The PDK used here is IHP SG13G2 with a modified .lib file: the timing, capacitance and power values were changed, while the .lef, .gds and wire RC files are unchanged. All results below are for the modified .lib, and differ from what the original PDK gives.

`src/rtl/lfsr_prbs_sync_pkg.sv`:
```
// Package: lfsr_prbs_sync_pkg
// Purpose : Shared types and helpers for the PRBS checker sequencing controller.
//   state_e     - link state machine encoding (ST_IDLE/ST_RESYNC/ST_HUNT/ST_LOCKED)
//   flush_words - words to discard after a checker resync, ceil(lfsr_w/data_w)
//   cnt_bits    - bits needed to hold the range 0..max_val (at least 1)
package lfsr_prbs_sync_pkg;

   typedef enum logic [1:0] {
      ST_IDLE   = 2'd0,
      ST_RESYNC = 2'd1,
      ST_HUNT   = 2'd2,
      ST_LOCKED = 2'd3
   } state_e;

   function automatic int unsigned flush_words(input int unsigned lfsr_w, input int unsigned data_w);
      return (lfsr_w + data_w - 1) / data_w;
   endfunction

   function automatic int unsigned cnt_bits(input int unsigned max_val);
      return (max_val < 2) ? 1 : $clog2(max_val + 1);
   endfunction

endpackage

```
`src/rtl/lfsr_prbs_popcount.sv`:
```
// Module : lfsr_prbs_popcount
// Purpose: Combinational population count of the checker error vector.
// Ports  :
//   data_i  [DATA_WIDTH]            per-bit error flags
//   count_o [cnt_bits(DATA_WIDTH)]  number of set bits in data_i
module lfsr_prbs_popcount
   import lfsr_prbs_sync_pkg::*;
#(
   parameter int unsigned DATA_WIDTH = 8
) (
   input  logic [DATA_WIDTH-1:0]           data_i,
   output logic [cnt_bits(DATA_WIDTH)-1:0] count_o
);

   localparam int unsigned W = cnt_bits(DATA_WIDTH);

   always_comb begin
      count_o = '0;
      for (int unsigned i = 0; i < DATA_WIDTH; i++) begin
         count_o = count_o + W'(data_i[i]);
      end
   end

endmodule

```
`src/rtl/lfsr_prbs_sync_ctrl.sv`:
```
// Module : lfsr_prbs_sync_ctrl
// Purpose: Sequencing/monitor controller for a PRBS checker. Drives checker
//          resync, runs the IDLE/RESYNC/HUNT/LOCKED link state machine and keeps
//          saturating bit-error and loss-of-lock statistics.
// Ports  :
//   clk, rst         clock, synchronous active-high reset
//   enable           run monitor; low forces IDLE (statistics retained)
//   clear            zero statistics counters (clear beats increment)
//   err_in           checker error vector, one bit per data bit
//   err_in_valid     err_in qualifier
//   chk_rst          one-cycle resync pulse to the checker
//   locked           link locked
//   lock_lost        one-cycle pulse on loss of lock
//   bit_err_cnt      saturating bit errors counted while locked
//   lock_lost_cnt    saturating loss-of-lock event count
//   word_cnt         (LFSR_PRBS_SYNC_WORD_CNT_EN only) saturating valid words while locked
// Configuration: define LFSR_PRBS_SYNC_WORD_CNT_EN to add the word_cnt output.
module lfsr_prbs_sync_ctrl
   import lfsr_prbs_sync_pkg::*;
#(
   parameter int unsigned DATA_WIDTH   = 8,
   parameter int unsigned LFSR_WIDTH   = 9,
   parameter int unsigned LOCK_WORDS   = 16,
   parameter int unsigned WINDOW_WORDS = 256,
   parameter int unsigned UNLOCK_ERRS  = 8,
   parameter int unsigned CNT_WIDTH    = 32
) (
   input  logic                  clk,
   input  logic                  rst,
   input  logic                  enable,
   input  logic                  clear,
   input  logic [DATA_WIDTH-1:0] err_in,
   input  logic                  err_in_valid,
   output logic                  chk_rst,
   output logic                  locked,
   output logic                  lock_lost,
   output logic [CNT_WIDTH-1:0]  bit_err_cnt,
   output logic [CNT_WIDTH-1:0]  lock_lost_cnt
`ifdef LFSR_PRBS_SYNC_WORD_CNT_EN
   ,
   output logic [CNT_WIDTH-1:0]  word_cnt
`endif
);

   localparam int unsigned FLUSH_WORDS = flush_words(LFSR_WIDTH, DATA_WIDTH);
   localparam int unsigned PC_W = cnt_bits(DATA_WIDTH);
   localparam int unsigned FL_W = cnt_bits(FLUSH_WORDS - 1);
   localparam int unsigned CL_W = cnt_bits(LOCK_WORDS - 1);
   localparam int unsigned WN_W = cnt_bits(WINDOW_WORDS - 1);
   localparam int unsigned EW_W = cnt_bits(UNLOCK_ERRS - 1);
   localparam int unsigned CW1  = CNT_WIDTH + 1;

   localparam logic [FL_W-1:0] FLUSH_LAST  = FL_W'(FLUSH_WORDS - 1);
   localparam logic [CL_W-1:0] LOCK_LAST   = CL_W'(LOCK_WORDS - 1);
   localparam logic [WN_W-1:0] WIN_LAST    = WN_W'(WINDOW_WORDS - 1);
   localparam logic [EW_W-1:0] UNLOCK_LAST = EW_W'(UNLOCK_ERRS - 1);

   state_e               state_q, state_d;
   logic                 chk_rst_q, chk_rst_d;
   logic                 locked_q, locked_d;
   logic                 lock_lost_q, lock_lost_d;
   logic [CNT_WIDTH-1:0] bit_err_q, bit_err_d;
   logic [CNT_WIDTH-1:0] lost_cnt_q, lost_cnt_d;
   logic [FL_W-1:0]      flush_q, flush_d;
   logic [CL_W-1:0]      clean_q, clean_d;
   logic [WN_W-1:0]      win_q, win_d;
   logic [EW_W-1:0]      err_words_q, err_words_d;
`ifdef LFSR_PRBS_SYNC_WORD_CNT_EN
   logic [CNT_WIDTH-1:0] word_cnt_q, word_cnt_d;
`endif

   logic [PC_W-1:0]      pc;
   logic [CW1-1:0]       bit_sum;
   logic [CNT_WIDTH-1:0] bit_sat;
   logic                 err_any;

   lfsr_prbs_popcount #(
      .DATA_WIDTH (DATA_WIDTH)
   ) u_popcount (
      .data_i  (err_in),
      .count_o (pc)
   );

   // One extra carry bit detects overflow; overflow clamps to all-ones.
   assign bit_sum = CW1'(bit_err_q) + CW1'(pc);
   assign bit_sat = bit_sum[CNT_WIDTH] ? '1 : bit_sum[CNT_WIDTH-1:0];
   assign err_any = |err_in;

   always_comb begin
      state_d     = state_q;
      chk_rst_d   = 1'b0;
      locked_d    = locked_q;
      lock_lost_d = 1'b0;
      bit_err_d   = bit_err_q;
      lost_cnt_d  = lost_cnt_q;
      flush_d     = flush_q;
      clean_d     = clean_q;
      win_d       = win_q;
      err_words_d = err_words_q;
`ifdef LFSR_PRBS_SYNC_WORD_CNT_EN
      word_cnt_d  = word_cnt_q;
`endif

      if (!enable) begin
         state_d     = ST_IDLE;
         locked_d    = 1'b0;
         flush_d     = '0;
         clean_d     = '0;
         win_d       = '0;
         err_words_d = '0;
      end else begin
         case (state_q)
            ST_IDLE: begin
               state_d   = ST_RESYNC;
               chk_rst_d = 1'b1;
               flush_d   = '0;
            end
            ST_RESYNC: begin
               // Words seen while the checker reset pulse is asserted are not flush words.
               if (!chk_rst_q && err_in_valid) begin
                  if (flush_q == FLUSH_LAST) begin
                     state_d = ST_HUNT;
                     flush_d = '0;
                     clean_d = '0;
                  end else begin
                     flush_d = flush_q + FL_W'(1);
                  end
               end
            end
            ST_HUNT: begin
               if (err_in_valid) begin
                  if (err_any) begin
                     clean_d = '0;
                  end else if (clean_q == LOCK_LAST) begin
                     state_d     = ST_LOCKED;
                     locked_d    = 1'b1;
                     clean_d     = '0;
                     win_d       = '0;
                     err_words_d = '0;
                  end else begin
                     clean_d = clean_q + CL_W'(1);
                  end
               end
            end
            ST_LOCKED: begin
               if (err_in_valid) begin
                  bit_err_d = bit_sat;
`ifdef LFSR_PRBS_SYNC_WORD_CNT_EN
                  if (word_cnt_q != '1) word_cnt_d = word_cnt_q + CNT_WIDTH'(1);
`endif
                  // Unlock takes priority over the window wrap on the same word.
                  if (err_any && (err_words_q == UNLOCK_LAST)) begin
                     state_d     = ST_RESYNC;
                     chk_rst_d   = 1'b1;
                     locked_d    = 1'b0;
                     lock_lost_d = 1'b1;
                     if (lost_cnt_q != '1) lost_cnt_d = lost_cnt_q + CNT_WIDTH'(1);
                     flush_d     = '0;
                     win_d       = '0;
                     err_words_d = '0;
                  end else if (win_q == WIN_LAST) begin
                     win_d       = '0;
                     err_words_d = '0;
                  end else begin
                     win_d       = win_q + WN_W'(1);
                     err_words_d = err_words_q + EW_W'(err_any);
                  end
               end
            end
            default: state_d = ST_IDLE;
         endcase
      end

      if (clear) begin
         bit_err_d  = '0;
         lost_cnt_d = '0;
`ifdef LFSR_PRBS_SYNC_WORD_CNT_EN
         word_cnt_d = '0;
`endif
      end
   end

   always_ff @(posedge clk) begin
      if (rst) begin
         state_q     <= ST_IDLE;
         chk_rst_q   <= 1'b0;
         locked_q    <= 1'b0;
         lock_lost_q <= 1'b0;
         bit_err_q   <= '0;
         lost_cnt_q  <= '0;
         flush_q     <= '0;
         clean_q     <= '0;
         win_q       <= '0;
         err_words_q <= '0;
`ifdef LFSR_PRBS_SYNC_WORD_CNT_EN
         word_cnt_q  <= '0;
`endif
      end else begin
         state_q     <= state_d;
         chk_rst_q   <= chk_rst_d;
         locked_q    <= locked_d;
         lock_lost_q <= lock_lost_d;
         bit_err_q   <= bit_err_d;
         lost_cnt_q  <= lost_cnt_d;
         flush_q     <= flush_d;
         clean_q     <= clean_d;
         win_q       <= win_d;
         err_words_q <= err_words_d;
`ifdef LFSR_PRBS_SYNC_WORD_CNT_EN
         word_cnt_q  <= word_cnt_d;
`endif
      end
   end

   assign chk_rst       = chk_rst_q;
   assign locked        = locked_q;
   assign lock_lost     = lock_lost_q;
   assign bit_err_cnt   = bit_err_q;
   assign lock_lost_cnt = lost_cnt_q;
`ifdef LFSR_PRBS_SYNC_WORD_CNT_EN
   assign word_cnt      = word_cnt_q;
`endif

endmodule

```
`config.mk`:
```
export PLATFORM = ihp-sg13g2
export DESIGN_NAME = lfsr_prbs_sync_ctrl
export DESIGN_NICKNAME = d
export VERILOG_FILES = /design/src/rtl/lfsr_prbs_sync_pkg.sv /design/src/rtl/lfsr_prbs_popcount.sv /design/src/rtl/lfsr_prbs_sync_ctrl.sv
export SDC_FILE = /design/constraint.sdc
export NUM_CORES = 1
export LEC_CHECK = 0
export BUFFER_PORTS_ARGS = -buffer_cell sg13g2_buf_2
export CORE_UTILIZATION = 23
export CTS_CLUSTER_SIZE = 5
export DETAILED_ROUTE_END_ITERATION = 8
export GPL_TIMING_DRIVEN = 0
export LIB_FILES = /design/modified/sg13g2_stdcell_typ_1p20V_25C.lib
export PLACE_DENSITY_LB_ADDON = 0.12
export SETUP_SLACK_MARGIN = 0.05
export SLEW_MARGIN = 20
export SYNTH_ARGS = -nofsm -noshare
export SYNTH_HDL_FRONTEND = slang
export SYNTH_SLANG_ARGS = --single-unit
```
`constraint.sdc`:
```
create_clock -name clk -period 1.8 [get_ports clk]
set_input_delay 0.18 -clock clk [delete_from_list [all_inputs] [get_ports clk]]
set_output_delay 0.18 -clock clk [all_outputs]
set_load 0.01 [all_outputs]
```
`ihp-sg13g2_excerpts/config.mk`:
```
# From ihp-sg13g2/config.mk (excerpt)
# The design's config.mk overrides what is set with ?=.
export DONT_USE_CELLS += \
sg13g2_lgcp_1 \
sg13g2_sighold \
sg13g2_slgcp_1 \
sg13g2_dfrbp_2
export IO_PLACER_V ?= Metal2
export IO_PLACER_H ?= Metal3
export CORE_MARGIN ?= 17.5
export PLACE_DENSITY ?= 0.65
export MIN_ROUTING_LAYER    ?= Metal2
export MAX_ROUTING_LAYER    ?= Metal5
```
`ihp-sg13g2_excerpts/tech.lef`:
```
# From ihp-sg13g2/lef/sg13g2_tech.lef (excerpt)
LAYER Metal2
  TYPE ROUTING ;
  DIRECTION VERTICAL ;
  PITCH 0.48 ;
  WIDTH 0.20 ;
END Metal2
LAYER Metal3
  TYPE ROUTING ;
  DIRECTION HORIZONTAL ;
  PITCH 0.42 ;
  WIDTH 0.20 ;
END Metal3
LAYER Metal4
  TYPE ROUTING ;
  DIRECTION VERTICAL ;
  PITCH 0.48 ;
  WIDTH 0.20 ;
END Metal4
LAYER Metal5
  TYPE ROUTING ;
  DIRECTION HORIZONTAL ;
  PITCH 0.42 ;
  WIDTH 0.20 ;
END Metal5
# From ihp-sg13g2/lef/sg13g2_stdcell.lef (excerpt)
SITE CoreSite
  CLASS CORE ;
  SIZE 0.48 BY 3.78 ;
END CoreSite
```
`ihp-sg13g2_excerpts/setRC.tcl`:
```
# From ihp-sg13g2/setRC.tcl (excerpt)
# Resistance in kohm and capacitance in pF, per um of wire. Final timing uses extracted values instead.
set_layer_rc -layer Metal2 -resistance 2.53519E-03 -capacitance 1.69121E-04
set_layer_rc -layer Metal3 -resistance 1.54329E-03 -capacitance 1.82832E-04
set_layer_rc -layer Metal4 -resistance 6.31424E-04 -capacitance 1.66454E-04
set_layer_rc -layer Metal5 -resistance 6.84051E-04 -capacitance 8.57431E-05
set_wire_rc -signal -resistance 2.07259E-03 -capacitance 1.73072E-04
set_wire_rc -clock -resistance 2.48603E-03 -capacitance 1.44812E-04
```
`ihp-sg13g2_excerpts/modified/cells.lib`:
```
/* modified .lib (not the original values) */
/* Excerpt of the modified library that the flow read. Cells: for some kinds of gate, the type with
   the most instances after synthesis of the first run. It also covers part of the worst setup path
   after layout of the first run. Delay tables are given for some arcs of that path, cut to the rows
   and columns near its slews and loads. Of an arc's conditions, only those that set its delay on
   the path are kept. Further tables are examples, with their first few index points only.
   Everything else is left out. */
/* /design/modified/sg13g2_stdcell_typ_1p20V_25C.lib (modified) */
library (sg13g2_stdcell_typ_1p20V_25C) {
  delay_model : table_lookup;
  capacitive_load_unit (1,pf);
  leakage_power_unit : "1pW";
  time_unit : "1ns";
  voltage_unit : "1V";
  nom_voltage : 1.2;
  power_lut_template (POWER_7x7ds1) {
    variable_1 : input_transition_time;
    variable_2 : total_output_net_capacitance;
  }
  lu_table_template (TIMING_DELAY_7x7ds1) {
    variable_1 : input_net_transition;
    variable_2 : total_output_net_capacitance;
  }
  power_lut_template (passive_POWER_7x1ds1) {
    variable_1 : input_transition_time;
  }
  cell (sg13g2_a21o_1) {
    area : 12.7008;
    pin (X) {
      direction : "output";
      function : "((A1*A2)+B1)";
      timing () {
        related_pin : "A2";
        timing_sense : positive_unate;
        timing_type : combinational;
        when : "!B1";
        cell_rise (TIMING_DELAY_7x7ds1) {
          index_1 ("0.0186, 0.0966, 0.174");
          index_2 ("0.001, 0.0234");
          values ( \
            "0.0635182, 0.116458", \
            "0.0884333, 0.141691", \
            "0.106628, 0.160708" \
          );
        }
      }
    }
    pin (A1) {
      direction : "input";
      capacitance : 0.00201101;
      rise_capacitance : 0.00200539;
      fall_capacitance : 0.00201664;
    }
    pin (A2) {
      direction : "input";
      capacitance : 0.00207743;
      rise_capacitance : 0.00211003;
      fall_capacitance : 0.00204483;
    }
    pin (B1) {
      direction : "input";
      capacitance : 0.00194741;
      rise_capacitance : 0.00199501;
      fall_capacitance : 0.00189981;
    }
  }
  cell (sg13g2_a21oi_1) {
    area : 9.072;
    cell_leakage_power : 194.611;
    pin (Y) {
      direction : "output";
      function : "!((A1*A2)+B1)";
    }
    pin (A1) {
      direction : "input";
      capacitance : 0.0022303;
      rise_capacitance : 0.00220958;
      fall_capacitance : 0.00225102;
    }
    pin (A2) {
      direction : "input";
      capacitance : 0.00225662;
      rise_capacitance : 0.00229091;
      fall_capacitance : 0.00222234;
    }
    pin (B1) {
      direction : "input";
      capacitance : 0.00212993;
      rise_capacitance : 0.00218211;
      fall_capacitance : 0.00207776;
    }
  }
  cell (sg13g2_and4_1) {
    area : 14.5152;
    cell_leakage_power : 136.718;
    pin (X) {
      direction : "output";
      function : "(A*B*C*D)";
      timing () {
        related_pin : "A";
        timing_sense : positive_unate;
        timing_type : combinational;
        cell_rise (TIMING_DELAY_7x7ds1) {
          index_1 ("0.0186, 0.0966");
          index_2 ("0.001, 0.0234, 0.039");
          values ( \
            "0.0807859, 0.139621, 0.171975", \
            "0.102141, 0.161463, 0.193759" \
          );
        }
      }
    }
    pin (A) {
      direction : "input";
      capacitance : 0.00234607;
      rise_capacitance : 0.00233284;
      fall_capacitance : 0.00235931;
    }
    pin (B) {
      direction : "input";
      capacitance : 0.00247083;
      rise_capacitance : 0.00250496;
      fall_capacitance : 0.0024367;
    }
    pin (C) {
      direction : "input";
      capacitance : 0.00246628;
      rise_capacitance : 0.00250962;
      fall_capacitance : 0.00242294;
    }
    pin (D) {
      direction : "input";
      capacitance : 0.00247416;
      rise_capacitance : 0.00252685;
      fall_capacitance : 0.00242146;
    }
  }
  cell (sg13g2_buf_1) {
    area : 7.2576;
    cell_leakage_power : 121.349;
    pin (X) {
      direction : "output";
      function : "A";
    }
    pin (A) {
      direction : "input";
      capacitance : 0.00203705;
      rise_capacitance : 0.00206346;
      fall_capacitance : 0.00201065;
    }
  }
  cell (sg13g2_buf_2) {
    area : 9.072;
    pin (X) {
      direction : "output";
      function : "A";
      timing () {
        related_pin : "A";
        timing_sense : positive_unate;
        timing_type : combinational;
        cell_fall (TIMING_DELAY_7x7ds1) {
          index_1 ("0.0186, 0.0966, 0.174");
          index_2 ("0.001, 0.0468");
          values ( \
            "0.0384601, 0.0772178", \
            "0.0613171, 0.100894", \
            "0.0763447, 0.117121" \
          );
        }
      }
    }
    pin (A) {
      direction : "input";
      capacitance : 0.00235733;
      rise_capacitance : 0.0023967;
      fall_capacitance : 0.00231797;
    }
  }
  cell (sg13g2_dfrbpq_1) {
    area : 48.9888;
    cell_leakage_power : 622.83;
    pin (Q) {
      direction : "output";
      function : "IQ";
      timing () {
        related_pin : "CLK";
        timing_sense : non_unate;
        timing_type : rising_edge;
        cell_rise (TIMING_DELAY_7x7ds1) {
          index_1 ("0.0186, 0.0966, 0.174");
          index_2 ("0.001, 0.0234, 0.039");
          values ( \
            "0.12505, 0.177245, 0.211898", \
            "0.155106, 0.207762, 0.242507", \
            "0.175642, 0.2282, 0.262937" \
          );
        }
      }
    }
    pin (CLK) {
      direction : "input";
      capacitance : 0.00290816;
      rise_capacitance : 0.00311782;
      fall_capacitance : 0.00266357;
      internal_power () {
        rise_power (passive_POWER_7x1ds1) {
          index_1 ("0.0186, 0.0966, 0.174");
          values ( \
            "0.0148027, 0.0142851, 0.0143204" \
          );
        }
      }
    }
    pin (D) {
      direction : "input";
      capacitance : 0.0014906;
      rise_capacitance : 0.00148001;
      fall_capacitance : 0.00150121;
    }
    pin (RESET_B) {
      direction : "input";
      capacitance : 0.00534099;
      rise_capacitance : 0.00535142;
      fall_capacitance : 0.0053323;
    }
    ff (IQ,IQN) {
      clear : "RESET_B'";
      clocked_on : "CLK";
      next_state : "D";
    }
  }
  cell (sg13g2_inv_1) {
    area : 5.4432;
    cell_leakage_power : 114.036;
    pin (Y) {
      direction : "output";
      function : "!(A)";
      timing () {
        related_pin : "A";
        timing_sense : negative_unate;
        timing_type : combinational;
        cell_rise (TIMING_DELAY_7x7ds1) {
          index_1 ("0.0186, 0.0966, 0.174");
          index_2 ("0.001, 0.0234, 0.039");
          values ( \
            "0.020976, 0.0865948, 0.1307", \
            "0.0406301, 0.129927, 0.175789", \
            "0.0504485, 0.164251, 0.215462" \
          );
        }
      }
    }
    pin (A) {
      direction : "input";
      capacitance : 0.00240866;
      rise_capacitance : 0.00245213;
      fall_capacitance : 0.0023652;
    }
  }
  cell (sg13g2_mux2_1) {
    area : 18.144;
    cell_leakage_power : 364.582;
    pin (X) {
      direction : "output";
      function : "(!S*A0)+(S*A1)";
      timing () {
        related_pin : "A0";
        timing_sense : positive_unate;
        timing_type : combinational;
        cell_rise (TIMING_DELAY_7x7ds1) {
          index_1 ("0.0186, 0.0966, 0.174");
          index_2 ("0.001, 0.0234");
          values ( \
            "0.0598771, 0.1134", \
            "0.0867929, 0.140568", \
            "0.105109, 0.159561" \
          );
        }
      }
    }
    pin (A0) {
      direction : "input";
      capacitance : 0.00283616;
      rise_capacitance : 0.00287947;
      fall_capacitance : 0.00279284;
    }
    pin (A1) {
      direction : "input";
      capacitance : 0.0029423;
      rise_capacitance : 0.00298544;
      fall_capacitance : 0.00289917;
    }
    pin (S) {
      direction : "input";
      capacitance : 0.00515132;
      rise_capacitance : 0.00519852;
      fall_capacitance : 0.00510411;
    }
  }
  cell (sg13g2_nand3_1) {
    area : 9.072;
    cell_leakage_power : 120.315;
    pin (Y) {
      direction : "output";
      function : "!(A*B*C)";
      internal_power () {
        related_pin : "C";
        rise_power (POWER_7x7ds1) {
          index_1 ("0.0186, 0.0966, 0.174");
          index_2 ("0.001, 0.0234, 0.039");
          values ( \
            "0.00309673, 0.00311243, 0.00306026", \
            "0.00281718, 0.00297194, 0.0029643", \
            "0.00289604, 0.00289767, 0.00293953" \
          );
        }
      }
    }
    pin (A) {
      direction : "input";
      capacitance : 0.00276458;
      rise_capacitance : 0.00279911;
      fall_capacitance : 0.00273005;
    }
    pin (B) {
      direction : "input";
      capacitance : 0.00288911;
      rise_capacitance : 0.00299031;
      fall_capacitance : 0.00278791;
    }
    pin (C) {
      direction : "input";
      capacitance : 0.00286;
      rise_capacitance : 0.00297624;
      fall_capacitance : 0.00274377;
    }
  }
  cell (sg13g2_nand4_1) {
    area : 10.8864;
    pin (Y) {
      direction : "output";
      function : "!(A*B*C*D)";
      timing () {
        related_pin : "D";
        timing_sense : negative_unate;
        timing_type : combinational;
        cell_fall (TIMING_DELAY_7x7ds1) {
          index_1 ("0.0186, 0.0966, 0.174, 0.3294");
          index_2 ("0.001, 0.0234");
          values ( \
            "0.0464555, 0.146098", \
            "0.0609246, 0.162392", \
            "0.07084, 0.175524", \
            "0.0853944, 0.198248" \
          );
        }
      }
    }
    pin (A) {
      direction : "input";
      capacitance : 0.00275619;
      rise_capacitance : 0.00278637;
      fall_capacitance : 0.002726;
    }
    pin (B) {
      direction : "input";
      capacitance : 0.00288993;
      rise_capacitance : 0.0029827;
      fall_capacitance : 0.00279714;
    }
    pin (C) {
      direction : "input";
      capacitance : 0.00290791;
      rise_capacitance : 0.00301288;
      fall_capacitance : 0.00280293;
    }
    pin (D) {
      direction : "input";
      capacitance : 0.00287937;
      rise_capacitance : 0.00299642;
      fall_capacitance : 0.00276232;
    }
  }
  cell (sg13g2_nor2_1) {
    area : 7.2576;
    cell_leakage_power : 159.213;
    pin (Y) {
      direction : "output";
      function : "!(A+B)";
      internal_power () {
        related_pin : "B";
        rise_power (POWER_7x7ds1) {
          index_1 ("0.0186, 0.0966, 0.174");
          index_2 ("0.001, 0.0234, 0.039");
          values ( \
            "0.00169615, 0.0020134, 0.00201531", \
            "0.00163281, 0.00182107, 0.00184804", \
            "0.00174982, 0.00180427, 0.00181873" \
          );
        }
      }
    }
    pin (A) {
      direction : "input";
      capacitance : 0.00258458;
      rise_capacitance : 0.00256035;
      fall_capacitance : 0.0026088;
    }
    pin (B) {
      direction : "input";
      capacitance : 0.0024812;
      rise_capacitance : 0.00254385;
      fall_capacitance : 0.00241854;
    }
  }
  cell (sg13g2_nor3_2) {
    area : 16.3296;
    pin (Y) {
      direction : "output";
      function : "!(A+B+C)";
      timing () {
        related_pin : "A";
        timing_sense : negative_unate;
        timing_type : combinational;
        cell_rise (TIMING_DELAY_7x7ds1) {
          index_1 ("0.0186, 0.0966");
          index_2 ("0.001, 0.0468");
          values ( \
            "0.071915, 0.282748", \
            "0.0977371, 0.310927" \
          );
        }
      }
    }
    pin (A) {
      direction : "input";
      capacitance : 0.00489574;
      rise_capacitance : 0.00483982;
      fall_capacitance : 0.00495165;
    }
    pin (B) {
      direction : "input";
      capacitance : 0.00488903;
      rise_capacitance : 0.00488763;
      fall_capacitance : 0.00489042;
    }
    pin (C) {
      direction : "input";
      capacitance : 0.00473607;
      rise_capacitance : 0.00488168;
      fall_capacitance : 0.00459046;
    }
  }
  cell (sg13g2_o21ai_1) {
    area : 9.072;
    cell_leakage_power : 249.481;
    pin (Y) {
      direction : "output";
      function : "!((A1+A2)*B1)";
      timing () {
        related_pin : "A1";
        timing_sense : negative_unate;
        timing_type : combinational;
        cell_rise (TIMING_DELAY_7x7ds1) {
          index_1 ("0.0186, 0.0966, 0.174");
          index_2 ("0.001, 0.0234, 0.039");
          values ( \
            "0.0401049, 0.134176, 0.19859", \
            "0.057209, 0.153619, 0.218203", \
            "0.0683304, 0.170259, 0.235079" \
          );
        }
      }
    }
    pin (A1) {
      direction : "input";
      capacitance : 0.00256238;
      rise_capacitance : 0.00263278;
      fall_capacitance : 0.00249198;
    }
    pin (A2) {
      direction : "input";
      capacitance : 0.00253886;
      rise_capacitance : 0.00268093;
      fall_capacitance : 0.00239678;
    }
    pin (B1) {
      direction : "input";
      capacitance : 0.00243932;
      rise_capacitance : 0.00250771;
      fall_capacitance : 0.00237093;
    }
  }
  cell (sg13g2_or2_1) {
    area : 9.072;
    cell_leakage_power : 158.555;
    pin (X) {
      direction : "output";
      function : "(A+B)";
      timing () {
        related_pin : "A";
        timing_sense : positive_unate;
        timing_type : combinational;
        cell_rise (TIMING_DELAY_7x7ds1) {
          index_1 ("0.0186, 0.0966, 0.174");
          index_2 ("0.001, 0.0234, 0.039");
          values ( \
            "0.0445297, 0.0966494, 0.130961", \
            "0.073889, 0.126422, 0.160776", \
            "0.0928226, 0.146043, 0.180364" \
          );
        }
      }
    }
    pin (A) {
      direction : "input";
      capacitance : 0.00259219;
      rise_capacitance : 0.00258227;
      fall_capacitance : 0.0026021;
    }
    pin (B) {
      direction : "input";
      capacitance : 0.00241198;
      rise_capacitance : 0.00246641;
      fall_capacitance : 0.00235753;
    }
  }
  cell (sg13g2_tiehi) {
    area : 7.2576;
    cell_leakage_power : 59.8081;
    pin (L_HI) {
      direction : "output";
      function : "1";
    }
  }
  cell (sg13g2_xnor2_1) {
    area : 14.5152;
    cell_leakage_power : 311.627;
    pin (Y) {
      direction : "output";
      function : "!(A^B)";
      timing () {
        related_pin : "B";
        timing_sense : non_unate;
        timing_type : combinational;
        cell_rise (TIMING_DELAY_7x7ds1) {
          index_1 ("0.0186, 0.0966");
          index_2 ("0.001, 0.0234");
          values ( \
            "0.0287554, 0.109928", \
            "0.0460179, 0.131896" \
          );
        }
      }
    }
    pin (A) {
      direction : "input";
      capacitance : 0.00410391;
      rise_capacitance : 0.00412814;
      fall_capacitance : 0.00407968;
    }
    pin (B) {
      direction : "input";
      capacitance : 0.00371447;
      rise_capacitance : 0.00373002;
      fall_capacitance : 0.00369892;
    }
  }
}
```
Results with the modified .lib:
---- After elaboration in Yosys (flattened, before gate mapping) ----
Index checks and enable logic that the tools add are counted.
storage, ports and cells
  flip-flop bits (word level) ............. 85
  input port bits ......................... 13
  output and inout port bits .............. 67
  logic and storage cells ................. 98
cells by class
  add/subtract/negate cells ............... 13
  equality and inequality tests ........... 14
  muxes and demuxes ....................... 41
  bitwise operators ....................... 2
  reductions and logical operators ........ 18
operators by type and width
  operator                                                          number
  8-bit two-way mux                                                 6
  32-bit by 4-bit adder with 33-bit output                          1
  32-bit by 1-bit adder with 32-bit output (second input constant)  1
  32-bit two-way mux                                                1
  32-bit != test (second input constant)                            1
  4-bit by 1-bit adder with 4-bit output                            6
  4-bit two-way mux                                                 5
  3-bit two-way mux                                                 6
  8-bit one-hot mux with 2 select lines                             1
  2-bit two-way mux                                                 7
  2-bit != test (second input constant)                             7
  5-bit AND reduction                                               2
  1-bit two-way mux                                                 9
  8-bit by 1-bit adder with 8-bit output (second input constant)    1
  8-bit == test (second input constant)                             1
  2-bit one-hot mux with 4 select lines                             1
  4-bit one-hot mux with 2 select lines                             1
  4-bit AND reduction                                               2
  8-bit OR reduction                                                1
  7-bit AND reduction                                               1
  3-bit one-hot mux with 2 select lines                             1
  6-bit AND reduction                                               1
  4-bit by 1-bit adder with 4-bit output (second input constant)    1
  2-bit == test (second input constant)                             2
  other kinds (17)                                                  22

---- Depth between registers and ports, before layout ----
Gate-level depths: netlist of the first run.
  depth after elaboration ................. 9
  gate-level depth with buffers ........... 14
  depth with buffers taken out ............ 10

---- By module ----
A second synthesis of the first run with hierarchy kept.
second synthesis, totals
  cells, all modules ...................... 550
  area total of the unflattened synthesis .. 8796.0 µm²
modules (own cells, without submodules)
  module               instances  cells each  area an instance (µm²)  sequential area each (µm²)
  lfsr_prbs_sync_ctrl  1          512         8382.4                  4164.0
  lfsr_prbs_popcount   1          38          413.6                   0.0

---- Worst setup path before layout of the first run ----
Ideal clock, no wire load.
  path type ............................... input port to flip-flop
  start ................................... in err_in[0]
  end ..................................... reg err_words_q[0]
  setup time .............................. 0.094 ns
  arrival time ............................ 1.252 ns
  required time ........................... 1.706 ns
  path slack .............................. 0.454 ns
  stages on the path ...................... 11
  buffers on the path ..................... 2
  cell sequence ........................... buf_16 -> or3_2 -> nor4_2 -> and3_1 -> or2_1 -> and3_1 -> buf_8 -> and3_2 -> and4_1 -> a21o_2 -> nor2_2
on the way
  word-level cells in the longest chain between the ends .. 6
  elaborated cells on any way between the ends .. 9
  those cells by class .................... add/sub: 1; eq/ne: 1; mux: 4; reduce/logical: 3
RTL lines
  element                                 RTL line                    text
  from (decl)                             lfsr_prbs_sync_ctrl.sv:32   input logic [DATA_WIDTH-1:0] err_in,
  8-bit OR reduction (*)                  lfsr_prbs_sync_ctrl.sv:87   assign err_any = |err_in;
  3-bit by 1-bit adder with 3-bit output  lfsr_prbs_sync_ctrl.sv:166  err_words_d = err_words_q + EW_W'(err_any);
  3-bit two-way mux                       lfsr_prbs_sync_ctrl.sv:161  end else if (win_q == WIN_LAST) begin
  3-bit two-way mux                       lfsr_prbs_sync_ctrl.sv:152  if (err_any && (err_words_q == UNLOCK_LAST)) begin
  3-bit two-way mux                       lfsr_prbs_sync_ctrl.sv:146  if (err_in_valid) begin
  3-bit one-hot mux with 2 select lines   lfsr_prbs_sync_ctrl.sv:112  case (state_q)
  to (signal assigned)                    lfsr_prbs_sync_ctrl.sv:208  err_words_q <= err_words_d;
  to (decl)                               lfsr_prbs_sync_ctrl.sv:67   logic [EW_W-1:0] err_words_q, err_words_d;
Every way passes the cells marked *; elsewhere a longest branch is shown, timed or not. The select of a mux whose other input is x is not followed.
A chain may end at the register's enable or synchronous reset.

---- Worst setup path after layout of the first run ----
  start ................................... in err_in[4]
  end ..................................... reg bit_err_q[28], in the netlist bit_err_cnt[28]
on the way
  word-level cells in the longest chain between the ends .. 6
RTL lines
  element                                              RTL line                    text
  4-bit by 1-bit adder with 4-bit output (4 in a row)  lfsr_prbs_popcount.sv:20    count_o = count_o + W'(data_i[i]);
  32-bit by 4-bit adder with 33-bit output             lfsr_prbs_sync_ctrl.sv:85   assign bit_sum = CW1'(bit_err_q) + CW1'(pc);
  32-bit two-way mux                                   lfsr_prbs_sync_ctrl.sv:86   assign bit_sat = bit_sum[CNT_WIDTH] ? '1 : bit_sum[CNT_WIDTH-1:0];
  to (signal assigned)                                 lfsr_prbs_sync_ctrl.sv:203  bit_err_q <= bit_err_d;
  to (decl)                                            lfsr_prbs_sync_ctrl.sv:62   logic [CNT_WIDTH-1:0] bit_err_q, bit_err_d;
No other way between the ends.

---- The excerpt's cells in the synthesized netlist of the first run ----
instances and area
  cell type         number  total area (µm²)
  dfrbpq_1          85      4164.0
  nor2_1            67      486.3
  nand3_1           45      408.2
  a21oi_1           43      390.1
  inv_1             32      174.2
  xnor2_1           27      391.9
  o21ai_1           26      235.9
  buf_1             22      159.7
  and4_1            21      304.8
  nand4_1           11      119.8
  or2_1             7       63.5
  a21o_1            6       76.2
  buf_2             5       45.4
  mux2_1            4       72.6
  nor3_2            1       16.3
  tiehi             1       7.3
  other types (25)  179     2106.3
  total             582     9222.4

---- Worst setup path after layout of the first run, arc by arc ----
With extracted wires. A load is pins plus wire; the timer also models wire resistance, so a delay can differ from the table's value at that load.
launch
  path type ............................... input port to flip-flop
  input arrival ........................... 0.1800 ns
arc by arc
  cell type  pins     transitions   wire delay to the input (ns)  input transition (ns)  fanout  output load (pF)  cell delay (ns)
  buf_8      A -> X   rise -> rise  0.0001                        0.0002                 3       0.0123            0.0323
  buf_1      A -> X   rise -> rise  0.0001                        0.0118                 8       0.0348            0.0904
  xnor2_1    A -> Y   rise -> rise  0.0007                        0.0928                 1       0.0043            0.0687
  xnor2_1    B -> Y   rise -> rise  0.0000                        0.0428                 4       0.0177            0.0956
  xor2_1     B -> X   rise -> rise  0.0002                        0.1042                 7       0.0266            0.1568
  a21o_1     A2 -> X  rise -> rise  0.0002                        0.1476                 2       0.0078            0.1167
  nand4_1    D -> Y   rise -> fall  0.0000                        0.0351                 1       0.0063            0.0732
  buf_2      A -> X   fall -> fall  0.0001                        0.0615                 5       0.0203            0.0674
  o21ai_1    A1 -> Y  fall -> rise  0.0003                        0.0276                 2       0.0078            0.0705
  a21oi_2    A2 -> Y  rise -> fall  0.0000                        0.0657                 3       0.0162            0.0688
  nor3_2     A -> Y   fall -> rise  0.0001                        0.0515                 1       0.0095            0.1222
  buf_4      A -> X   rise -> rise  0.0001                        0.0993                 8       0.0500            0.0962
  buf_8      A -> X   rise -> rise  0.0017                        0.0420                 3       0.0102            0.0446
  buf_1      A -> X   rise -> rise  0.0000                        0.0125                 8       0.0368            0.0941
  nand4_1    D -> Y   rise -> fall  0.0009                        0.0980                 1       0.0040            0.0745
  a221oi_1   A2 -> Y  fall -> rise  0.0000                        0.0667                 1       0.0044            0.1258
at the end point
  arrival time ............................ 1.5827 ns
  required time ........................... 1.8577 ns
  path slack .............................. 0.2750 ns

Results with the modified .lib:
==> metrics.sh, run 1 <==
OUTCOME='finished with violations'
FIRST_GLOBAL_VIAS=4613
TIMING.CRITICAL_PATH.TO_TYPE='flip-flop'
SYNTH.LIB_CELLS_USED.DISTINCT=41
RSZ0062_AT_GRT='no'
CTS_TREE='built'
SYNTHXORXNORAREAFRAC=0.0834
FINAL_HOLD_VIOL_COUNT=0
CTS.CLK_SLEW.WORST_PATHS_NS=0.02
HOLD-PATH-CELL-COUNT=2
CLK_LATENCY_NS=0.17
IO_PINS=80
ANTENNA_CELLS=0
AVGVIACOUNTPERCELL=5.57
FANOUT_VIOLATIONS=1
FINAL_LAYOUT_SIZE_SUFFIX_GT1_FRAC=0.167
WIRE_PER_INST_UM=24.3
GLOBAL_ROUTE.OVERFLOW_TOTAL=0
MULTIPLEXER_AREA_FRACTION_AFTER_SYNTHESIS=0.00787
POSTSYNTHCELLCOUNT=582
DRC=0
POST_SYNTH_AND_OR_NAND_NOR_AREA_FRACTION=0.281
FINAL_MAX_SLEW_VIOL_COUNT=0
GRT_MAX_DEGREE=17
CAP_VIOL_MAX_COUNT=0
PATH_BUF_INV=6
RELSLEWSLACK=0.849
FINAL_CELL_MIX='sg13g2_dfrbpq_1, sg13g2_tiehi, sg13g2_buf_2'
BUFFER_PORTS.INSERTED=72
FINAL_NUMBER_OF_SETUP_VIOLATING_ENDPOINTS=0
P_PER_AREA_mW_PER_MM2=516
SYNTH-COMPOUND-AREA-SHARE=0.0993
FLOORPLAN.DIE.WIDTH_UM=235
POST-DP-HPWL_UM=15300
CPPEAKSTAGEDELAY_NS=0.16
DETAIL_ROUTE.WIRELENGTH_UM=19100
DIE_HEIGHT_UM=235
CRITICAL-PATH-TOP-DELAY-FAMILY='buffers and inverters'
CTS_ROOT_BUF='sg13g2_buf_8'
DIE_AREA_MM2=0.0553
POST-ROUTE-PERIOD-UTIL=0.847
WORST_SETUP_PATH_STARTPOINT='err_in[4]'
MAX_SLEW.WORST_PIN.SLEW_NS=0.379
TRITONCTS_NUM_SINKS=85
SYNTHTOLAYOUTAREAGROWTH_PCT=25.1
DRT_FIRST_PASS_ITERS=4
TIMING.CRITICAL_PATH.DEPTH=16
CRITPATHKIND='in -> reg'
YOSYS_MOST_USED_DFF='sg13g2_dfrbpq_1'
ANT_NETS=0
ROWS=52
COREAREA_MM2=0.0392
VIOLATIONS='fanout limit'
CP.ARRIVAL_NS=1.58
CRITICAL_PATH_REQUIRED_NS=1.86
CTS_SETUP_BUFFERS=0
CRITICAL_PATH.MAX_FANOUT=8
TIMING.FINAL.CRIT_PERIOD_NS=1.52
ROUTABILITYCONGESTION=0.482
DRT_ITER0_DRC=173
RRSETUPSLACK_NS=0.30
VIA_COUNT=4375
MAX_FREQ_MHz=656
CLOCK-SKEW-FINAL_NS=0.00355
CTS_HOLD_BUFFERS=0
WORSTHOLDENDPOINT='lock_lost$_SDFF_PP0_'
GLOBAL_ROUTE_WIRE_LENGTH_BEFORE_REPAIR_UM=30000
GRT_ANTENNA_BEFORE_REPAIR=0
GRT.TOTAL_USAGE=0.0470
SYNTHESIS.AREA_MM2=0.00922
WORST_IR_DROP_ON_VDD_V=0.00833
TOTALNEGATIVESETUPSLACK_NS=0
CRITICAL_PATH.CELL_CHAIN='buf_8, buf_1, xnor2_1, xnor2_1, xor2_1, a21o_1, nand4_1, buf_2, o21ai_1, a21oi_2, nor3_2, buf_4, buf_8, buf_1, nand4_1, a221oi_1'
HOLDCRITPATHCLASS='in -> reg'
DOMINANT_COMBINATIONAL_CELL_FAMILY_BY_AREA_AFTER_SYNTHESIS='simple AND/OR/NAND/NOR gates'
TOTAL_NUMBER_OF_NETS_IN_THE_FINAL_DESIGN=790
YS_SEQ_AREA_FRAC=0.452
CTS_RESIZED=0
FIN_CELLS=786
CLOCK_TREE.HTREE_LEVEL_COUNT=4
POSTSYNTHREGISTERBITS=85
WORST_REG2REG_PATH_DEPTH=12
NUMCTSBUFFERS=17
R2R-START='bit_err_cnt[19]$_SDFFE_PP0P_'
STARTPOINT_TYPE='primary input'
CLOCKBUFFERDEPTH=2
WELL_TAP_COUNT=0
SYNTH.AVG_CELL_AREA_UM2=15.8
P_LEAK_nW=1870
CPMAXSTAGEDELAYCELL='sg13g2_xor2_1'
R2R-END='bit_err_cnt[19]$_SDFFE_PP0P_'
PLACE.DETAILED.INSTANCES=758
INITIAL_CORE_UTIL=0.235
HP-START='rst'
YOSYSWARNINGS=1
==> sequential cells by signal (all words and copies together) (netlist names) <==
name / flops
lock_lost_cnt: 32
clean_q: 4
err_words_q: 3
bit_err_cnt: 32
chk_rst: 1
locked: 1
state_q: 2
win_q: 8
lock_lost: 1
flush_q: 1
==> through the flow <==
step           power (mW)  setup slack [ns]   util  area (um2)  hold slack [ns]
6_report             5.96             0.275  0.294       11500            0.145
3_3_place_gp         3.66             0.216  0.267       10500            0.219
2_1_floorplan        3.62             0.454      -        9830            0.208
4_1_cts              6.01             0.282  0.294       11500            0.129
5_1_grt              6.11             0.106  0.294       11500            0.138
3_5_place_dp         3.67            0.0994  0.271       10600            0.220
==> logic make-up (layout without fill, tap and decap cells) <==
logic type / after synthesis / after routing
AOI/OAI and AO/OA: 91 / 91
buffers and inverters: 72 / 192
and+or+nand+nor: 276 / 276
xor gates and xnor gates: 53 / 53
DFF: 85 / 85
muxes: 4 / 4
other: 1 / 85
==> power by group <==
| group | internal [mW] | switching [mW] | total (mW) |
|---|---|---|---|
| Clock | 1.68 | 0.630 | 2.31 |
| Sequential | 3.44 | 0.00117 | 3.44 |
| Combinational | 0.0916 | 0.114 | 0.206 |
| Total | 5.21 | 0.745 | 5.96 |
==> per-layer routing <==
| metal | up-vias | track usage | routed length, um |
|---|---|---|---|
| Metal1 | 2381 | - | - |
| Metal4 | 0 | 0 | 170 |
| Metal2 | 1954 | 0.110 | 10000 |
| Metal3 | 40 | 0.0807 | 8940 |
| Metal5 | - | 0 | 0 |
==> Yosys cell counts, types with 2 or more instances <==
cell type | number | area (um2)
sg13g2_a21o_1 | 6 | 76.2
sg13g2_a21oi_1 | 43 | 390
sg13g2_a221oi_1 | 9 | 131
sg13g2_a22oi_1 | 5 | 54.2
sg13g2_and2_1 | 19 | 172
sg13g2_and3_1 | 14 | 178
sg13g2_and4_1 | 21 | 305
sg13g2_buf_1 | 22 | 160
sg13g2_buf_2 | 5 | 45.4
sg13g2_buf_8 | 11 | 259
sg13g2_dfrbpq_1 | 85 | 4160
sg13g2_inv_1 | 32 | 174
sg13g2_mux2_1 | 4 | 72.6
sg13g2_nand2_1 | 30 | 218
sg13g2_nand2b_1 | 8 | 72.6
sg13g2_nand3_1 | 45 | 408
sg13g2_nand3b_1 | 2 | 25.4
sg13g2_nand4_1 | 11 | 120
sg13g2_nor2_1 | 67 | 486
sg13g2_nor2_2 | 3 | 32.7
sg13g2_nor2b_1 | 6 | 54.4
sg13g2_nor3_1 | 25 | 227
sg13g2_nor4_1 | 6 | 65.3
sg13g2_o21ai_1 | 26 | 236
sg13g2_or2_1 | 7 | 63.5
sg13g2_or2_2 | 2 | 21.8
sg13g2_or3_1 | 3 | 38.1
sg13g2_xnor2_1 | 27 | 392
sg13g2_xor2_1 | 26 | 377
==> how the worst max path moves through the flow <==
stage,slack (ns),endpoint
2_1_floorplan,0.45,err_words_q[0]$_SDFFE_PP0P_
3_3_place_gp,0.22,err_words_q[0]$_SDFFE_PP0P_
3_5_place_dp,0.1,bit_err_cnt[28]$_SDFFE_PP0P_
4_1_cts,0.28,bit_err_cnt[0]$_SDFFE_PP0P_
5_1_grt,0.11,bit_err_cnt[0]$_SDFFE_PP0P_
6_report,0.28,bit_err_cnt[28]$_SDFFE_PP0P_
==> area by class of cell <==
type	instances	area, um2
plain buffers	40	524
multi-input cells	424	4350
repair buffers	92	798
fillers	2686	27700
clock buffers	28	909
tie cells	85	617
flip-flops and latches	85	4160
inverters	32	174
No activity file was read; power rests on OpenSTA's default activity.
==> inputs of run 2 (changes only) <==
Clock period 1.8 ns to 1.35 ns, I/O delays scaled along.
Results with the modified .lib:
==> run 2 against run 1 <==
The run still ends with fanout limit unresolved; cell count is 6.4% higher; design area grew 7.2%; clock power up 33%; clock skew increased by 0.00066 ns; global-route usage grew 0.19 points; worst setup slack got worse by 0.20 ns; critical path type is now reg -> reg; largest cell class unchanged; highest routed layer unchanged.
==> metrics.sh, run 2 (synthesis gave the netlist of run 1 again) <==
CTS_ROOT_BUF='sg13g2_buf_8'
TIMING.CRITICAL_PATH.TO_TYPE='flip-flop'
FINAL_AREA_MM2=0.0124
PLACE.DETAILED.INSTANCES=758
TIMING.FINAL.CRIT_PERIOD_NS=1.27
MAX_SLEW.WORST_PIN.SLEW_NS=0.317
MAX_FREQ_MHz=785
CRITICAL_PATH_REQUIRED_NS=1.42
DRT-METAL2-WL_UM=10500
ANTENNA_CELLS=0
CLOCK_TREE.HTREE_LEVEL_COUNT=4
CTS_TREE='built'
CPMAXSTAGEDELAYCELL='sg13g2_nor4_2'
FINAL_NUMBER_OF_SETUP_VIOLATING_ENDPOINTS=0
GRT_MAX_DEGREE=17
DRT_ITER0_DRC=178
HOLDCRITPATHCLASS='in -> reg'
FINAL_LAYOUT_SIZE_SUFFIX_GT1_FRAC=0.230
ROWS=52
TOTAL_NUMBER_OF_NETS_IN_THE_FINAL_DESIGN=840
CLOCKBUFFERDEPTH=2
CRITICAL_PATH.CELL_CHAIN='buf_8, buf_16, and4_1, buf_2, nand3_1, nor4_2, and2_1, buf_8, and2_2, and4_1, buf_2, buf_1, buf_2, nand4_1, xor2_1, nor2_2'
PATH_BUF_INV=7
FANOUT_VIOLATIONS=1
LAYOUT.CELLS.MOST_COMMON='sg13g2_buf_2'
UTILIZATION=0.315
GLOBAL_ROUTE.OVERFLOW_TOTAL=0
WORST_IR_DROP_ON_VDD_V=0.00858
VIOLATIONS='fanout limit'
VIA_COUNT=4588
FIN_CELLS=836
FINAL_CELL_MIX='sg13g2_buf_2, sg13g2_tiehi, sg13g2_dfrbpq_1'
FINAL_HOLD_VIOL_COUNT=0
WELL_TAP_COUNT=0
CLK_LATENCY_NS=0.17
BUFFER_PORTS.INSERTED=72
DIE_HEIGHT_UM=235
CRITICAL_PATH.MAX_FANOUT=3
GLOBAL_ROUTE_WIRE_LENGTH_BEFORE_REPAIR_UM=31300
POST-DP-HPWL_UM=15100
CLOCK-SKEW-FINAL_NS=0.00421
AVGVIACOUNTPERCELL=5.49
CRITICAL-PATH-TOP-DELAY-FAMILY='simple AND/OR/NAND/NOR gates'
P_PER_AREA_mW_PER_MM2=646
CRITICAL_PATH.MOST_COMMON_CELL='sg13g2_buf_2'
ROUTABILITYCONGESTION=0.482
DETAIL_ROUTE.WIRELENGTH_UM=20100
OUTCOME='finished with violations'
POST-ROUTE-PERIOD-UTIL=0.943
WL_METAL3_UM=9350
COREAREA_MM2=0.0392
DIE_AREA_MM2=0.0553
FLOORPLAN.DIE.WIDTH_UM=235
WIRE_PER_INST_UM=24.0
NUM-FILL-CELLS=2632
RELSLEWSLACK=0.874
GRT.TOTAL_USAGE=0.0489
ANT_NETS=0
FINAL_MAX_SLEW_VIOL_COUNT=0
METAL4ROUTEDLENGTH_UM=207
CAP_VIOL_MAX_COUNT=0
POWER.TOTAL_mW=7.99
STARTPOINT_TYPE='flip-flop'
SYNTHTOLAYOUTAREAGROWTH_PCT=34.2
PLACED_CELL_AREA_MM2=0.0106
IO_PINS=80
FIRST_GLOBAL_VIAS=4811
CTS_HOLD_BUFFERS=0
CPPEAKSTAGEDELAY_NS=0.16
CTS.CLK_SLEW.WORST_PATHS_NS=0.02
CP.ARRIVAL_NS=1.35
TRITONCTS_NUM_SINKS=85
RSZ0062_AT_GRT='yes'
P_LEAK_nW=1830
INITIAL_CORE_UTIL=0.235
GRT_ANTENNA_BEFORE_REPAIR=0
DRT_FIRST_PASS_ITERS=4
CRITPATHKIND='reg -> reg'
NUMCTSBUFFERS=17
DRC=0
-- run 2: changes by cell type in the layout (fill, tap and decap cells not counted), moves of 5 or more --
cell and delta:
sg13g2_nor2_2 +11, sg13g2_a21oi_2 +7, sg13g2_nor3_1 -10, sg13g2_buf_4 +6, sg13g2_nor3_2 +10, sg13g2_buf_1 +28
sg13g2_nor2_1 -11, sg13g2_a21oi_1 -7, sg13g2_buf_16 +5, sg13g2_buf_2 +9
-- run 2: metal layers --
metal,GRT usage,share of wire
Metal5,0,0
Metal4,0,0.010
Metal2,0.115,0.52
Metal3,0.0837,0.47
-- run 2: final cells by class --
type,instances,area (um2),share of cell area
clock buffer,28,909,0.0735
timing repair buffer,142,1400,0.113
tie,85,617,0.0499
multi-input combinational,424,4530,0.366
buffer,40,570,0.0460
inverter,32,176,0.0142
sequential,85,4170,0.337
-- run 2: metrics by stage --
step / worst slack (ns) / TNS [ns] / hold slack (ns)
after floorplan: 0.0897 / 0 / 0.192
after global placement: -0.196 / -3.47 / 0.219
after detailed placement: -0.304 / -12.60 / 0.219
after CTS: 0.0253 / 0 / 0.0935
after global routing: -0.0216 / -0.0533 / 0.103
final: 0.0769 / 0 / 0.0981
-- run 2: final timing paths --
kind / startpoint / endpoint / slack [ns] / cells after the start
max: state_q[1]$_SDFFE_PP0P_ / lock_lost_cnt[24]$_SDFFE_PP0P_ / 0.08 / 16
min: rst / lock_lost$_SDFF_PP0_ / 0.1 / 2
max reg2reg: state_q[1]$_SDFFE_PP0P_ / lock_lost_cnt[24]$_SDFFE_PP0P_ / 0.08 / 16
min reg2reg: clean_q[3]$_SDFFE_PP0P_ / clean_q[3]$_SDFFE_PP0P_ / 0.22 / 2
-- run 2: power by group --
part / internal [mW] / total, mW / switching (mW)
clock: 2.23 / 3.07 / 0.838
combinational: 0.160 / 0.328 / 0.168
sequential: 4.59 / 4.59 / 0.00157
total: 6.99 / 7.99 / 1.01
-- run 2: what timing repair did --
| item | 4_1_cts | 5_1_grt |
|---|---|---|
| setup endpoints to repair | 53 | 47 |
| pin swaps | 15 | 35 |
| gates resized for setup | 20 | 55 |
| setup buffers | 25 | 25 |
-- run 2: worst reg2reg max path, stage delays in order (launching register included) --
cell and delay, ns:
sg13g2_dfrbpq_1 0.14, sg13g2_buf_8 0.05, sg13g2_buf_16 0.04, sg13g2_and4_1 0.09
sg13g2_buf_2 0.05, sg13g2_nand3_1 0.06, sg13g2_nor4_2 0.16, sg13g2_and2_1 0.10
sg13g2_buf_8 0.04, sg13g2_and2_2 0.07, sg13g2_and4_1 0.09, sg13g2_buf_2 0.05
sg13g2_buf_1 0.05, sg13g2_buf_2 0.05, sg13g2_nand4_1 0.05, sg13g2_xor2_1 0.07
sg13g2_nor2_2 0.04
==> inputs of run 3 (changes only) <==
Clock period 1.35 ns to 1.2 ns, I/O delays scaled along.
Results with the modified .lib:
==> run 3 against run 2 <==
The flow finishes with violations (fanout limit, setup timing); flip-flop and latch count unchanged; sequential power increased by 13%; cell count increased by 6.9%; first-iteration DRC count increased by 13%; global-route usage about the same; sequential share of layout area decreased by 2.4 points; highest routed layer unchanged; clock power increased by 12%; worst setup slack got worse by 0.11 ns; combinational power increased by 37%.
==> metrics.sh, run 3 (synthesis gave the netlist of run 1 again) <==
FLOORPLAN.DIE.WIDTH_UM=235
ROUTABILITYCONGESTION=0.479
DRT_ITER0_DRC=202
CTS.CLK_SLEW.WORST_PATHS_NS=0.02
SETUP_WS_NS=-0.0362
DIE_AREA_MM2=0.0553
FINAL_AREA_MM2=0.0134
ANTENNA_CELLS=0
VIA_COUNT=4758
TOTALNEGATIVESETUPSLACK_NS=-0.177
DRT_FIRST_PASS_ITERS=4
INITIAL_CORE_UTIL=0.235
WELL_TAP_COUNT=0
WORST_IR_DROP_ON_VDD_V=0.0105
OUTCOME='finished with violations'
COREAREA_MM2=0.0392
PLACE.DETAILED.INSTANCES=758
TIMING.CRITICAL_PATH.TO_TYPE='flip-flop'
VIOLATIONS='fanout limit, setup timing'
AVGVIACOUNTPERCELL=5.32
CLOCK_TREE.HTREE_LEVEL_COUNT=4
IO_PINS=80
RSZ0062_AT_GRT='yes'
POST-ROUTE-PERIOD-UTIL=1.03
P_PER_AREA_mW_PER_MM2=679
CP.ARRIVAL_NS=1.31
ROWS=52
FIN_CELLS=894
BUFFER_PORTS.INSERTED=72
DIE_HEIGHT_UM=235
MAX_FREQ_MHz=809
CTS_ROOT_BUF='sg13g2_buf_8'
FINAL_MAX_SLEW_VIOL_COUNT=0
SYNTHTOLAYOUTAREAGROWTH_PCT=44.9
DRC=0
HOLDCRITPATHCLASS='in -> reg'
POWER.TOTAL_mW=9.07
STARTPOINT_TYPE='flip-flop'
CLOCK_SHARE_OF_POWER=0.381
ANT_NETS=0
WIRE_PER_INST_UM=23.2
DETAIL_ROUTE.WIRELENGTH_UM=20800
CRITPATHKIND='reg -> reg'
GLOBAL_ROUTE.OVERFLOW_TOTAL=0
GRT_MAX_DEGREE=17
RELSLEWSLACK=0.876
FANOUT_VIOLATIONS=1
CLK_LATENCY_NS=0.17
SHARE_SEQ_OF_TOTAL_POWER=0.570
POWER_SWITCHING_mW=1.15
CLOCK-SKEW-FINAL_NS=0.00612
CTS_HOLD_BUFFERS=0
CTS_TREE='built'
TIMING.FINAL.CRIT_PERIOD_NS=1.24
FINAL_HOLD_VIOL_COUNT=0
HOLDWS_NS=0.0793
CRITICAL_PATH_REQUIRED_NS=1.27
CLOCKBUFFERDEPTH=2
FINAL_NUMBER_OF_SETUP_VIOLATING_ENDPOINTS=14
UTILIZATION=0.340
P_LEAK_nW=1780
FINAL_CELL_MIX='sg13g2_buf_1, sg13g2_buf_2, sg13g2_tiehi'
GRT.TOTAL_USAGE=0.0494
POWER.COMBINATIONAL.FRACTION=0.049
SWITCHING_SHARE=0.127
GLOBAL_ROUTE_WIRE_LENGTH_BEFORE_REPAIR_UM=31600
RRSETUPSLACK_NS=-0.04
CRITICAL_PATH.MAX_FANOUT=4
FINAL_LAYOUT_SIZE_SUFFIX_GT1_FRAC=0.292
MAX_SLEW.WORST_PIN.SLEW_NS=0.310
GRT_ANTENNA_BEFORE_REPAIR=0
DP_SLACK_NS=-0.411
CAP_VIOL_MAX_COUNT=0
PLACED_CELL_AREA_MM2=0.0107
LAYOUT.CELLS.MOST_COMMON='sg13g2_buf_1'
NUMCTSBUFFERS=17
FIRST_GLOBAL_VIAS=4799
TOTAL_NUMBER_OF_NETS_IN_THE_FINAL_DESIGN=898
POST-DP-HPWL_UM=15100
CELL_INTERNAL_PWR_mW=7.91
TRITONCTS_NUM_SINKS=85
## run 3: power groups by stage
stage / Combinational [mW] / Sequential, mW / Clock, mW
2_1_floorplan: 0.247 / 5.19 / 0
3_3_place_gp: 0.304 / 5.19 / 0
3_5_place_dp: 0.317 / 5.19 / 0
4_1_cts: 0.394 / 5.17 / 3.53
5_1_grt: 0.496 / 5.17 / 3.64
6_report: 0.448 / 5.17 / 3.45
## run 3: timing repair
action | in CTS | in global routing
hold endpoints to repair | 0 | 0
gates cloned | 0 | 0
setup buffers | 62 | 46
endpoints found under the setup margin | 68 | 69
gates resized for setup | 77 | 74
pin swaps | 36 | 48
## run 3: path summary, 6_finish.rpt
check                                              startpoint                        endpoint  cells past startpoint
worst min-delay path                                      rst            lock_lost$_SDFF_PP0_                      2
worst min register to register          win_q[7]$_SDFFE_PP0P_     err_words_q[2]$_SDFFE_PP0P_                      1
worst max-delay path            lock_lost_cnt[5]$_SDFFE_PP0P_  lock_lost_cnt[29]$_SDFFE_PP0P_                     14
worst max register to register  lock_lost_cnt[5]$_SDFFE_PP0P_  lock_lost_cnt[29]$_SDFFE_PP0P_                     14
## run 3: area by class of cell
| type | instances | area (um2) |
|---|---|---|
| multi-input combinational | 424 | 4740 |
| timing repair buffer | 200 | 2030 |
| inverter | 32 | 189 |
| buffer | 40 | 689 |
| tie | 85 | 617 |
| fill | 2634 | 25900 |
| clock buffer | 28 | 909 |
| sequential | 85 | 4190 |
## run 3: layer usage
layer	up-vias	global-route usage	part of all wire	routed length, um
Metal1	2601	-	-	-
Metal2	2101	0.120	0.54	11300
Metal3	56	0.0812	0.44	9180
Metal4	0	0	0.013	270
Metal5	-	0	0	0
## run 3: critical path, cell delays in order, from the launching register on
cell and delay [ns]:
sg13g2_dfrbpq_2 0.16, sg13g2_and4_1 0.13, sg13g2_nand3_1 0.05, sg13g2_buf_4 0.05
sg13g2_nor4_2 0.14, sg13g2_and2_1 0.09, sg13g2_buf_8 0.04, sg13g2_and2_2 0.07
sg13g2_and4_1 0.11, sg13g2_buf_8 0.05, sg13g2_buf_1 0.04, sg13g2_nand2_2 0.04
sg13g2_nor3_2 0.07, sg13g2_xnor2_1 0.06, sg13g2_nor2_1 0.03
